===== src/rtl/mult_arbiter.sv =====
// Two-requester round-robin front end for a shared shift-add multiplier.
// Grants one operation at a time, waits for the multiplier, returns the product.
`timescale 1ns/1ps
module mult_arbiter #(
  parameter int unsigned WIDTH   = 8,
  parameter int unsigned TIMEOUT = 40
) (
  input  logic                 clock,
  input  logic                 reset,
  input  logic                 req0_valid,
  input  logic [WIDTH-1:0]     req0_mplier,
  input  logic [WIDTH-1:0]     req0_mcand,
  output logic                 req0_ready,
  input  logic                 req1_valid,
  input  logic [WIDTH-1:0]     req1_mplier,
  input  logic [WIDTH-1:0]     req1_mcand,
  output logic                 req1_ready,
  output logic                 resp0_valid,
  output logic [2*WIDTH-1:0]   resp0_product,
  output logic                 resp0_error,
  output logic                 resp1_valid,
  output logic [2*WIDTH-1:0]   resp1_product,
  output logic                 resp1_error,
  output logic                 mult_load,
  output logic [WIDTH-1:0]     mult_mplier,
  output logic [WIDTH-1:0]     mult_mcand,
  input  logic [2*WIDTH-1:0]   mult_product,
  input  logic                 mult_done,
  output logic                 busy,
  output logic                 owner
);

  localparam int unsigned PW = 2 * WIDTH;
  localparam int unsigned CW = $clog2(TIMEOUT + 1);

  localparam logic [1:0] S_IDLE = 2'd0;
  localparam logic [1:0] S_LOAD = 2'd1;
  localparam logic [1:0] S_WAIT = 2'd2;
  localparam logic [1:0] S_RESP = 2'd3;

  logic [1:0]       state;
  logic [1:0]       state_next;
  logic             owner_next;
  logic [WIDTH-1:0] mplier_next;
  logic [WIDTH-1:0] mcand_next;
  logic [PW-1:0]    result;
  logic [PW-1:0]    result_next;
  logic             error;
  logic             error_next;
  logic [CW-1:0]    count;
  logic [CW-1:0]    count_next;
  logic             grant0_c;
  logic             grant1_c;

  // Next-state, arbitration and datapath capture.
  always_comb begin
    state_next  = state;
    owner_next  = owner;
    mplier_next = mult_mplier;
    mcand_next  = mult_mcand;
    result_next = result;
    error_next  = error;
    count_next  = count;
    grant0_c    = 1'b0;
    grant1_c    = 1'b0;

    case (state)
      S_IDLE: begin
        // owner holds the last grant; on a tie the other requester wins.
        if (req0_valid && (!req1_valid || owner)) begin
          grant0_c = 1'b1;
        end else if (req1_valid) begin
          grant1_c = 1'b1;
        end
        if (grant0_c) begin
          owner_next  = 1'b0;
          mplier_next = req0_mplier;
          mcand_next  = req0_mcand;
          state_next  = S_LOAD;
        end else if (grant1_c) begin
          owner_next  = 1'b1;
          mplier_next = req1_mplier;
          mcand_next  = req1_mcand;
          state_next  = S_LOAD;
        end
      end
      S_LOAD: begin
        count_next = CW'(0);
        state_next = S_WAIT;
      end
      S_WAIT: begin
        count_next = count + CW'(1);
        // done seen on the first WAIT cycle belongs to the previous operation
        if (mult_done && (count != CW'(0))) begin
          result_next = mult_product;
          error_next  = 1'b0;
          state_next  = S_RESP;
        end else if (count_next == CW'(TIMEOUT)) begin
          result_next = PW'(0);
          error_next  = 1'b1;
          state_next  = S_RESP;
        end
      end
      S_RESP: begin
        state_next = S_IDLE;
      end
      default: begin
        state_next = S_IDLE;
      end
    endcase
  end

  // Accept is same-cycle so operands are captured on the edge that ends the pulse.
  assign req0_ready    = grant0_c;
  assign req1_ready    = grant1_c;
  assign resp0_product = result;
  assign resp1_product = result;

  // State register and registered outputs decoded from the next state.
  always_ff @(posedge clock) begin
    if (reset) begin
      state       <= S_IDLE;
      owner       <= 1'b1;
      mult_mplier <= '0;
      mult_mcand  <= '0;
      result      <= '0;
      error       <= 1'b0;
      count       <= '0;
      mult_load   <= 1'b0;
      busy        <= 1'b0;
      resp0_valid <= 1'b0;
      resp1_valid <= 1'b0;
      resp0_error <= 1'b0;
      resp1_error <= 1'b0;
    end else begin
      state       <= state_next;
      owner       <= owner_next;
      mult_mplier <= mplier_next;
      mult_mcand  <= mcand_next;
      result      <= result_next;
      error       <= error_next;
      count       <= count_next;
      mult_load   <= (state_next == S_LOAD);
      busy        <= (state_next != S_IDLE);
      resp0_valid <= (state_next == S_RESP) && !owner_next;
      resp1_valid <= (state_next == S_RESP) && owner_next;
      resp0_error <= (state_next == S_RESP) && !owner_next && error_next;
      resp1_error <= (state_next == S_RESP) && owner_next && error_next;
    end
  end

endmodule


===== config.mk =====
export PLATFORM = asap7
export DESIGN_NAME = mult_arbiter
export DESIGN_NICKNAME = d
export VERILOG_FILES = /design/src/rtl/mult_arbiter.sv
export SDC_FILE = /design/constraint.sdc
export NUM_CORES = 1
export LEC_CHECK = 0
export BUFFER_PORTS_ARGS = -buffer_cell BUFx2_ASAP7_75t_R
export CORE_UTILIZATION = 30
export CORNER = TC
export CTS_CLUSTER_DIAMETER = 30
export CTS_CLUSTER_SIZE = 20
export DETAILED_ROUTE_END_ITERATION = 10
export SKIP_LAST_GASP = 1
export SLEW_MARGIN = 20
export SYNTH_ARGS = -nofsm -noshare
export SYNTH_HDL_FRONTEND = slang
export SYNTH_SLANG_ARGS = --single-unit
export TNS_END_PERCENT = 10

===== constraint.sdc =====
# times in ps, capacitances in fF
create_clock -name clock -period 255 [get_ports clock]
set_input_delay 38.25 -clock clock [delete_from_list [all_inputs] [get_ports clock]]
set_output_delay 38.25 -clock clock [all_outputs]
set_load 10 [all_outputs]

== Word level (Yosys, flattened, before mapping) ==
Cells that the tools add are included.

* Register bits after elaboration: 48
* Output and inout port bits: 57

* Add/subtract/negate cells: 1
* Eq/ne operators: 6
* Multiplexer cells: 25
* Reduce and logical (&&, ||, !) cells: 17

{| class="wikitable"
|+ Operators by type and width
! operator !! count
|-
| two-way mux 16 bit || 2
|-
| two-way mux 8 bit || 4
|-
| two-way mux 1 bit || 13
|-
| case mux 6 bit (2 select lines) || 1
|-
| two-way mux 2 bit || 4
|-
| case mux 2 bit (4 select lines) || 1
|-
| nonzero test 2 bit || 4
|-
| adder 6 x 1 -> 6 bit (second input constant) || 1
|-
| equality test 2 bit (second input constant) || 3
|-
| equality test 6 bit (second input constant) || 1
|-
| logical AND 1 bit || 6
|-
| nonzero test 6 bit || 1
|-
| equality test 2 x 1 -> 1 bit (second input constant) || 2
|-
| AND reduction 2 bit || 2
|-
| logical NOT 1 bit || 2
|-
| logical NOT 2 bit || 1
|-
| logical OR 1 bit || 1
|}

== Logic depth before layout (Yosys ltp) ==
Gate-level depths: netlist of run 1.

* Depth after elaboration: 11
* Depth in mapped cells: 7
* Gate-level depth less buffers: 4

== Worst setup path after synthesis of run 1 ==
No wires, ideal clock.

* Kind: reg2out
* Start: register owner
* End: output req1_ready
* Data arrival time: 229.1 ps
* Data required time: 216.8 ps
* Slack: -12.3 ps
* Cell stages (with the launch flop): 5
* Path buffers: 1
* Path through: DFFHQNx1 -> NAND2x1 -> NAND2x1 -> BUFx2 -> AND4x1

* Word-level cells in the longest chain between the ends: 5

{| class="wikitable"
|+ RTL lines
! what !! RTL line !! text
|-
| from (decl) || 30 || <nowiki>output logic owner</nowiki>
|-
| from (signal assigned) || 137 || <nowiki>owner <= owner_next;</nowiki>
|-
| logical OR 1 bit || 70 || <nowiki>if (req0_valid && (!req1_valid || owner)) begin</nowiki>
|-
| logical AND 1 bit || 70 ||
|-
| two-way mux 1 bit || 70 ||
|-
| two-way mux 1 bit (2 in a row) || 67 || <nowiki>case (state)</nowiki>
|-
| to (decl) || 17 || <nowiki>output logic req1_ready,</nowiki>
|}

No other way between the ends. The select of a mux whose other input is x is not followed.

== Worst setup path in the final report of run 1 ==
Same ends and word-level chain as after synthesis.

==> results of run 1 <==
-- layout by cell type (no fill, tap or decap), drive strengths merged --
cell type / synthesis / layout
OR4: 3 / 3
AND3: 20 / 20
AND2: 5 / 5
NAND3: 1 / 1
DFFHQN: 47 / 47
OR3: 4 / 4
OAI21: 2 / 2
AO21: 38 / 38
CKINVDC: 0 / 1
BUF: 39 / 136
OR5: 1 / 1
OR2: 2 / 2
AND4: 20 / 20
OA21: 3 / 3
AOI21: 5 / 5
NAND2: 23 / 23
NOR2: 24 / 24
OA211: 18 / 18
XNOR2: 1 / 1
AO32: 2 / 2
INV: 50 / 51
-- stage by stage --
step | util (%) | TNS, ps
global route | 39.4 | -11.5
CTS | 39.1 | -5.12
finish | 39.4 | 0
detailed placement | 37.7 | 0
global placement | 37.7 | 0
floorplan | - | 0
-- synth_stat cells, drive strengths merged --
master  instances  area [um2]
INV            50        2.19
DFFHQN         47        13.7
BUF            39        3.13
AO21           38        3.43
NOR2           24        2.10
NAND2          23        2.01
AND3           20        1.75
AND4           20        2.04
OA211          18        2.10
AND2            5       0.437
AOI21           5       0.583
OR3             4       0.350
OA21            3       0.306
OR4             3       0.335
AO32            2       0.233
OAI21           2       0.233
OR2             2       0.175
NAND3           1       0.160
OR5             1       0.117
XNOR2           1       0.160
-- power by group --
group,total (W),switching (W),internal (W)
clock network,0.000158,0.0000791,0.0000793
logic,0.000213,0.000135,0.0000786
registers,0.000256,0.0000119,0.000244
-- flip-flops by register name, summed over array words and instances, names as in the netlist, 2 cells and up --
name and cells:
count 6, mult_mplier 8, resp0_product 16, mult_mcand 8
state 2
-- how the worst max path moves through the flow --
stage	cells after the start	endpoint	start	slack, ps
6_report	4	req1_ready	owner	0.5
5_1_grt	4	req1_ready	owner	-6
4_1_cts	4	req1_ready	owner	-3
3_5_place_dp	4	resp0_product[14]	count[2]	18
3_3_place_gp	4	resp0_product[12]	count[2]	21
2_1_floorplan	6	state[0]	count[1]	4
-- what timing repair did --
action,4_1_cts,5_1_grt
pin swaps,3,2
resized for setup,6,0
setup endpoints to repair,2,2
setup buffers,2,4
-- metal layers --
metal,vias up,routed length [um]
M3,166,341
M5,0,45
M7,-,0
M1,1194,-
M4,53,91
M2,1424,301
M6,0,0
-- cell type report --
| class | instances | area share [%] |
|---|---|---|
| multi-input combinational | 172 | 36.0 |
| sequential | 47 | 29.6 |
| timing repair buffer | 130 | 21.7 |
| tap | 80 | 5.05 |
| inverter | 50 | 4.73 |
| clock buffer | 6 | 2.05 |
| clock inverter | 2 | 0.851 |
-- cells by family after synthesis --
kind of cell / synth area share [%]
AOI/OAI and AO/OA: 19.4
and+or+nand+nor: 26.7
xor gates and xnor gates: 0.451
buffers and inverters: 15.0
DFF: 38.6
-- tightest hold or removal path: stages --
cell	delay [ps]
BUFx2	15
AND4x1	14
AO21x1	17
==> impl_metrics.json, run 1 <==
{
  "diodes": 0,
  "p_per_area_nw_per_um2": 13600,
  "maxSlewViolCount": 0,
  "cp-end-kind": "primary output",
  "overflow": 0,
  "fin_cells": 487,
  "rsz0062_at_grt": "yes",
  "slowest_stage": "DFFHQNx1",
  "ys_types": 25,
  "cp.arrival_ps": 216,
  "syn_inst": 308,
  "clockBufferDepth": 2,
  "vdd_drop_max_v": 0.00362,
  "clock-sinks": 47,
  "dpl_cell_area_um2": 44.2,
  "seq_area_um2": 13.7,
  "dp_hpwl_um": 600,
  "synthesis.nets": 361,
  "holdWs_ps": 6.50,
  "cts_hold_repair.buffers": 0,
  "path_class": "reg -> out",
  "start_util_pct": 30.3,
  "clock_latency_ps": 59,
  "hold_path_end": "resp0_product[4]",
  "cts_made_buffers": 5,
  "reg2reg_depth": 4,
  "rows": 40,
  "die_area_um2": 166,
  "clk_pin_slew_ps": 30,
  "drv_cap": 0,
  "io_buffer_count": 109,
  "crit_buf_inv": 1,
  "syn_to_final_growth_pct": 30.1,
  "drive_gt1_share_pct": 44.0,
  "postLayoutSetupSlackWorst_ps": 0.514,
  "final.period_utilization_pct": 99.8,
  "required_ps": 217,
  "hold_viol": 0,
  "grt-busiest-layer": "M2",
  "fillerInstances": 619,
  "grt_pass1_vias": 2832,
  "grt_start_max_net_pins": 36,
  "ys_ff_latch": 47,
  "grt_pass1_wl_um": 1240,
  "io_pins": 110,
  "syn_area_per_cell_um2": 0.115,
  "hold_path_startpoint": "mult_product[4]",
  "worstPathMaxFanout": 3,
  "min_path_type": "in -> reg",
  "firstDrtPassIters": 2,
  "globalRoutem3Util_pct": 10.8,
  "core-area_um2": 117,
  "cp_top_family": "flip-flops",
  "die_h_um": 12.9,
  "final_area_um2": 46.2,
  "ant_nets": 0,
  "timing.rr.end": "resp0_product[14]",
  "cts_tree": "done",
  "use_m2_pct": 11.5,
  "p_leak_nw": 43.4,
  "dpl.cell_count": 473,
  "whs_path_depth": 3,
  "multi_input_area_um2": 16.7,
  "place_ws_ps": 17.8,
  "worstMarginPinSlew_ps": 113,
  "run_status": "finished, final reports clean",
  "drt-total-wl_um": 780,
  "num_vias": 2837,
  "cpMostUsedCell": "NAND2x2",
  "die_w_um": 12.9,
  "nets": 459,
  "htreeDepth": 2,
  "root_buffer": "BUFx4",
  "slew_headroom_pct": 64.7,
  "fin_skew_ps": 4.31,
  "start_kind": "flop",
  "cp_cell_sequence": "NAND2x2 > NAND2x2 > AND4x2 > BUFx6f",
  "syn_area_um2": 35.5,
  "grtUsagem4_pct": 3.12,
  "ys_seq_area_share_pct": 38.6,
  "drc": 0,
  "avgRoutedWirePerCell_um": 1.60,
  "via_per_inst": 5.83,
  "ys_warn_count": 1,
  "grtUsageTotal_pct": 5.63,
  "power_w": 0.000628,
  "first_iter_violations": 63,
  "regToRegSetupSlack_ps": 12,
  "setup_viol": 0,
  "cp_slowest_stage_delay_ps": 67,
  "period_needed_ps": 254,
  "timing.fmax_mhz": 3930,
  "reg2reg_from": "count[2]",
  "gp_congestion": 0.550
}
Note: power is estimated with default switching activity, not from simulation.
==> inputs of run 2 (changes only) <==
- CELL_PAD_IN_SITES_DETAIL_PLACEMENT: default -> 0
- CELL_PAD_IN_SITES_GLOBAL_PLACEMENT: default -> 1
- PLACE_DENSITY_LB_ADDON: default -> 0.1
==> run 2 against run 1 <==
Net effect: the flow now finishes with violations (negative setup slack); worst setup slack worse by 5.5 ps; sequential share of layout area up 0.57 points; die area unchanged; power down 7.7%; cell count down 0.41%; clock skew down 1.0 ps; combinational power about the same; clock-buffer cell count unchanged; core utilization down 0.75 points; global-route usage up 0.42 points.
==> impl_metrics.json, run 2 (synthesis gave the netlist of run 1 again) <==
{
  "internal-power_w": 0.000363,
  "firstDrtPassIters": 4,
  "cts_tree": "done",
  "largest_reg_flops": 16,
  "rsz0062_at_grt": "yes",
  "setup_viol": 2,
  "syn_to_final_growth_pct": 27.6,
  "mostFrequentLayoutCells": "108 x BUFx2, 50 x INVx1, 47 x DFFHQNx1",
  "cp.arrival_ps": 222,
  "place_ws_ps": 13.9,
  "die_area_um2": 166,
  "postLayoutSetupSlackWorst_ps": -4.96,
  "maxSlewViolCount": 0,
  "worstMarginPinSlew_ps": 119,
  "grtUsageTotal_pct": 6.05,
  "cp_slowest_stage_delay_ps": 69,
  "clock_latency_ps": 57,
  "first_iter_violations": 34,
  "rows": 40,
  "mostFrequentLayoutCell": "BUFx2",
  "drv_cap": 0,
  "violations": "negative setup slack",
  "diodes": 0,
  "cp_cell_sequence": "NAND2x2 > NAND2x2 > AND4x2 > BUFx6f",
  "cp-end-kind": "primary output",
  "num_vias": 2866,
  "cts_made_buffers": 5,
  "clk_pin_slew_ps": 28,
  "required_ps": 217,
  "drc": 0,
  "drt-total-wl_um": 825,
  "path_class": "reg -> out",
  "start_util_pct": 30.3,
  "fin_skew_ps": 3.30,
  "timing.fmax_mhz": 3850,
  "slew_headroom_pct": 62.9,
  "drive_gt1_share_pct": 43.7,
  "io_pins": 110,
  "dp_hpwl_um": 628,
  "p_per_area_nw_per_um2": 12800,
  "die_h_um": 12.9,
  "core-area_um2": 117,
  "root_buffer": "BUFx4",
  "cpMostUsedCell": "NAND2x2",
  "ant_nets": 0,
  "crit_buf_inv": 1,
  "clockBufferDepth": 2,
  "vdd_drop_max_v": 0.00360,
  "grt_pass1_vias": 2795,
  "final.period_utilization_pct": 102,
  "grt_pass1_wl_um": 1300,
  "fillerInstances": 631,
  "start_kind": "flop",
  "gp_congestion": 0.513,
  "cts_hold_repair.buffers": 0,
  "min_path_type": "in -> reg",
  "cp_top_family": "simple AND/OR/NAND/NOR gates",
  "final_core_util_pct": 38.7,
  "avgRoutedWirePerCell_um": 1.70,
  "die_w_um": 12.9,
  "seqPwrFrac_pct": 44.3,
  "slowest_stage": "DFFHQNx1",
  "overflow": 0,
  "via_per_inst": 5.91,
  "grt_start_max_net_pins": 23,
  "htreeDepth": 2,
  "worstPathMaxFanout": 4,
  "p_clk_share_pct": 19.6,
  "run_status": "finished with violations",
  "nets": 457,
  "p_leak_nw": 42.2,
  "period_needed_ps": 260,
  "p_comb_share_pct": 36.2,
  "clock-sinks": 47,
  "hold_viol": 0,
  "p_sw_share_pct": 37.4,
  "power_switching_w": 0.000217,
  "io_buffer_count": 109
}
==> run 2: cell types whose count changed in the layout (fill, tap and decap cells not counted), sizes merged <==
cell	previous run	this run
BUF	136	134
CKINVDC	1	0
INV	51	52
==> run 2: path summary, 6_finish.rpt <==
check                   startpoint           endpoint  slack, ps  cells after the start
hold / removal     mult_product[3]   resp0_product[3]          8                      3
setup reg to reg          count[1]  resp0_product[13]         10                      4
setup / recovery             owner         req1_ready         -5                      4
hold reg to reg   resp0_product[0]   resp0_product[0]         73                      2
==> run 2: layout make-up <==
cell class,instances,area (um2),area share [%]
Inverter,50,2.19,4.82
Tap cell,80,2.33,5.14
Multi-Input combinational cell,172,16.7,36.7
Timing Repair Buffer,128,9.75,21.5
Sequential cell,47,13.7,30.2
Clock buffer,6,0.583,1.29
Clock inverter,2,0.146,0.321
==> run 2: layer usage <==
| layer | wire [um] | track usage (%) | vias up | part of all wire [%] |
|---|---|---|---|---|
| M3 | 352 | 11.0 | 173 | 43 |
| M7 | 0 | 0 | - | 0 |
| M4 | 93 | 3.07 | 59 | 11 |
| M6 | 0 | 0 | 0 | 0 |
| M5 | 46 | 2.57 | 0 | 5.6 |
| M1 | - | - | 1190 | - |
| M2 | 332 | 13.3 | 1444 | 40 |
==> run 2: power groups by stage <==
stage | Combinational (W) | Clock (W) | Sequential (W)
finish | 0.000210 | 0.000113 | 0.000257
global route | 0.000219 | 0.000123 | 0.000258
CTS | 0.000211 | 0.000117 | 0.000257
detailed placement | 0.000208 | 0 | 0.000266
global placement | 0.000208 | 0 | 0.000266
floorplan | 0.000164 | 0 | 0.000265
==> run 2: worst min-delay path, delay by kind of cell <==
| kind | cells | cell delay [ps] |
|---|---|---|
| buffers and inverters | 1 | 15 |
| AO/OA/AOI/OAI | 1 | 17 |
| AND/OR/NAND/NOR | 1 | 14 |
==> run 2: repair_timing <==
action                                  in CTS  in global routing
hold endpoints to repair                     0                  0
setup buffers                                2                  1
endpoints found under the setup margin       2                  2
resized for setup                            5                  0
pin swaps                                    3                  1
==> run 2: metrics by stage <==
step	instances	cell area, um2	total power (W)	TNS (ps)	hold slack [ps]
2_1_floorplan	308	35.6	0.000429	0	57.0
3_3_place_gp	474	44.2	0.000474	0	73.2
3_5_place_dp	474	44.2	0.000474	0	73.1
4_1_cts	484	45.3	0.000584	-13.1	7.83
5_1_grt	485	45.4	0.000599	-21.5	6.16
6_report	485	45.4	0.000580	-8.80	7.66
==> inputs of run 3 (changes only) <==
- REMOVE_ABC_BUFFERS: default -> 1
==> run 3 against run 2 <==
Net effect: the flow still finishes with violations (negative setup slack); sequential power barely moved; clock-buffer cell count rose by 1; maximum frequency rose by 0.50%; worst setup slack improved by 1.3 ps; final area rose by 1.2%; clock power rose by 43%; die area did not move; worst hold slack got worse by 0.43 ps; combinational power rose by 2%.
==> impl_metrics.json, run 3 (synthesis gave the netlist of run 1 again) <==
{
  "fin_skew_ps": 3.95,
  "worstPathMaxFanout": 35,
  "htreeDepth": 2,
  "root_buffer": "BUFx4",
  "mostFrequentLayoutCell": "BUFx2",
  "worstMarginPinSlew_ps": 126,
  "vdd_drop_max_v": 0.00549,
  "rows": 40,
  "firstDrtPassIters": 2,
  "diodes": 0,
  "cp_cell_sequence": "BUFx3 > BUFx3 > INVx1 > OR3x1 > BUFx6f > NAND2x1 > OA211x2",
  "clk_pin_slew_ps": 30,
  "io_pins": 110,
  "die_w_um": 12.9,
  "ant_nets": 0,
  "drc": 0,
  "dp_hpwl_um": 629,
  "grtUsagem4_pct": 2.13,
  "slew_headroom_pct": 60.6,
  "postLayoutSetupSlackWorst_ps": -3.67,
  "timing.fmax_mhz": 3870,
  "run_status": "finished with violations",
  "final_area_um2": 45.9,
  "grt_pass1_wl_um": 1310,
  "dr_wl_m3_um": 390,
  "grt_pass1_vias": 2911,
  "cp_top_family": "buffers and inverters",
  "dr_wl_m4_um": 63,
  "io_buffer_count": 109,
  "min_path_type": "in -> reg",
  "final_core_util_pct": 39.2,
  "p_leak_nw": 43.2,
  "setup_viol": 9,
  "mostFrequentLayoutCells": "107 x BUFx2, 50 x INVx1, 47 x DFFHQNx1",
  "cts_hold_repair.buffers": 0,
  "drv_cap": 0,
  "largest_reg_flops": 16,
  "slowest_stage": "DFFHQNx1",
  "drt-m2-wl_um": 347,
  "path_class": "reg -> reg",
  "drive_gt1_share_pct": 43.2,
  "num_vias": 2925,
  "grtUsageTotal_pct": 6.20,
  "first_iter_violations": 82,
  "die_h_um": 12.9,
  "p_per_area_nw_per_um2": 13800,
  "cts_made_buffers": 5,
  "clockBufferDepth": 2,
  "violations": "negative setup slack",
  "period_needed_ps": 259,
  "gp_congestion": 0.505,
  "place_ws_ps": 13.2,
  "globalRoutem3Util_pct": 11.9,
  "final.period_utilization_pct": 101,
  "crit_buf_inv": 4,
  "cp.arrival_ps": 309,
  "dpl_cell_area_um2": 43.9,
  "avgRoutedWirePerCell_um": 1.80,
  "start_kind": "flop",
  "rsz0062_at_grt": "yes",
  "drt-total-wl_um": 875,
  "cts_tree": "done",
  "start_util_pct": 30.3,
  "overflow": 0,
  "required_ps": 305,
  "maxSlewViolCount": 0,
  "nets": 457,
  "die_area_um2": 166,
  "cp_slowest_stage_delay_ps": 63,
  "cp-end-kind": "flop",
  "grt-busiest-layer": "M2",
  "use_m2_pct": 13.3,
  "via_per_inst": 6.03,
  "cpMostUsedCell": "BUFx3",
  "clock_latency_ps": 59,
  "clock-sinks": 47,
  "core-area_um2": 117,
  "hold_viol": 0,
  "grt_start_max_net_pins": 41,
  "syn_to_final_growth_pct": 29.2
}
==> run 3: cell count changes in the layout (fill, tap and decap cells not counted) <==
cell     change
BUFx2        -1
BUFx3        -5
BUFx6f       +2
BUFx4f       +3
AND4x1       +1
OA21x2       +1
INVx5        +1
INVx3        -2
BUFx24       +1
NAND2x2      -1
AND4x2       -1
NAND2x1      +1
==> run 3: path summary, 6_finish.rpt <==
kind                     from  slack [ps]               end  depth (start not counted)
max                  state[0]          -4     mult_mcand[5]                          7
min           mult_product[6]           7  resp0_product[6]                          3
max reg2reg          state[0]          -4     mult_mcand[5]                          7
min reg2reg  resp0_product[6]          73  resp0_product[6]                          2
==> run 3: layout make-up <==
type | count | area, um2
Tap cell | 80 | 2.33
Timing Repair Buffer | 127 | 9.84
Clock buffer | 7 | 1.06
Fill cell | 633 | 71.3
Clock inverter | 1 | 0.102
Sequential cell | 47 | 13.7
Multi-Input combinational cell | 173 | 16.7
Inverter | 50 | 2.19
==> run 3: power breakdown <==
group	internal, W	switching, W
clock network	0.0000843	0.0000774
registers	0.000244	0.0000114
logic	0.0000782	0.000136
total	0.000406	0.000225
==> run 3: repair_timing <==
item                                    in CTS  in global routing
setup buffers                                6                  0
gates resized for setup                      8                  1
endpoints found under the setup margin       2                 38
pin swaps                                    1                  1
gates cloned                                 0                  1
==> run 3: per-stage QoR <==
step / cells / power, W / setup TNS [ps] / hold slack [ps]
after floorplan: 269 / 0.000415 / -1516 / 33.0
after global placement: 470 / 0.000471 / 0 / 73.3
after detailed placement: 470 / 0.000472 / 0 / 72.8
after CTS: 484 / 0.000635 / -20.3 / 7.01
after global routing: 485 / 0.000650 / -96.0 / 5.80
final: 485 / 0.000632 / -22.7 / 7.23
==> run 3: worst reg2reg max path, stage delays in order (launching register included) <==
cell,delay (ps)
DFFHQNx1,63
BUFx3,25
BUFx3,20
INVx1,16
OR3x1,34
BUFx6f,32
NAND2x1,33
OA211x2,28
==> run 3: metal layers <==
layer  up-vias  part of all wire (%)
M7           -                     0
M6           0                     0
M5           0                   8.5
M4          87                   7.2
M3         163                    45
M2        1483                    40
M1        1192                     -
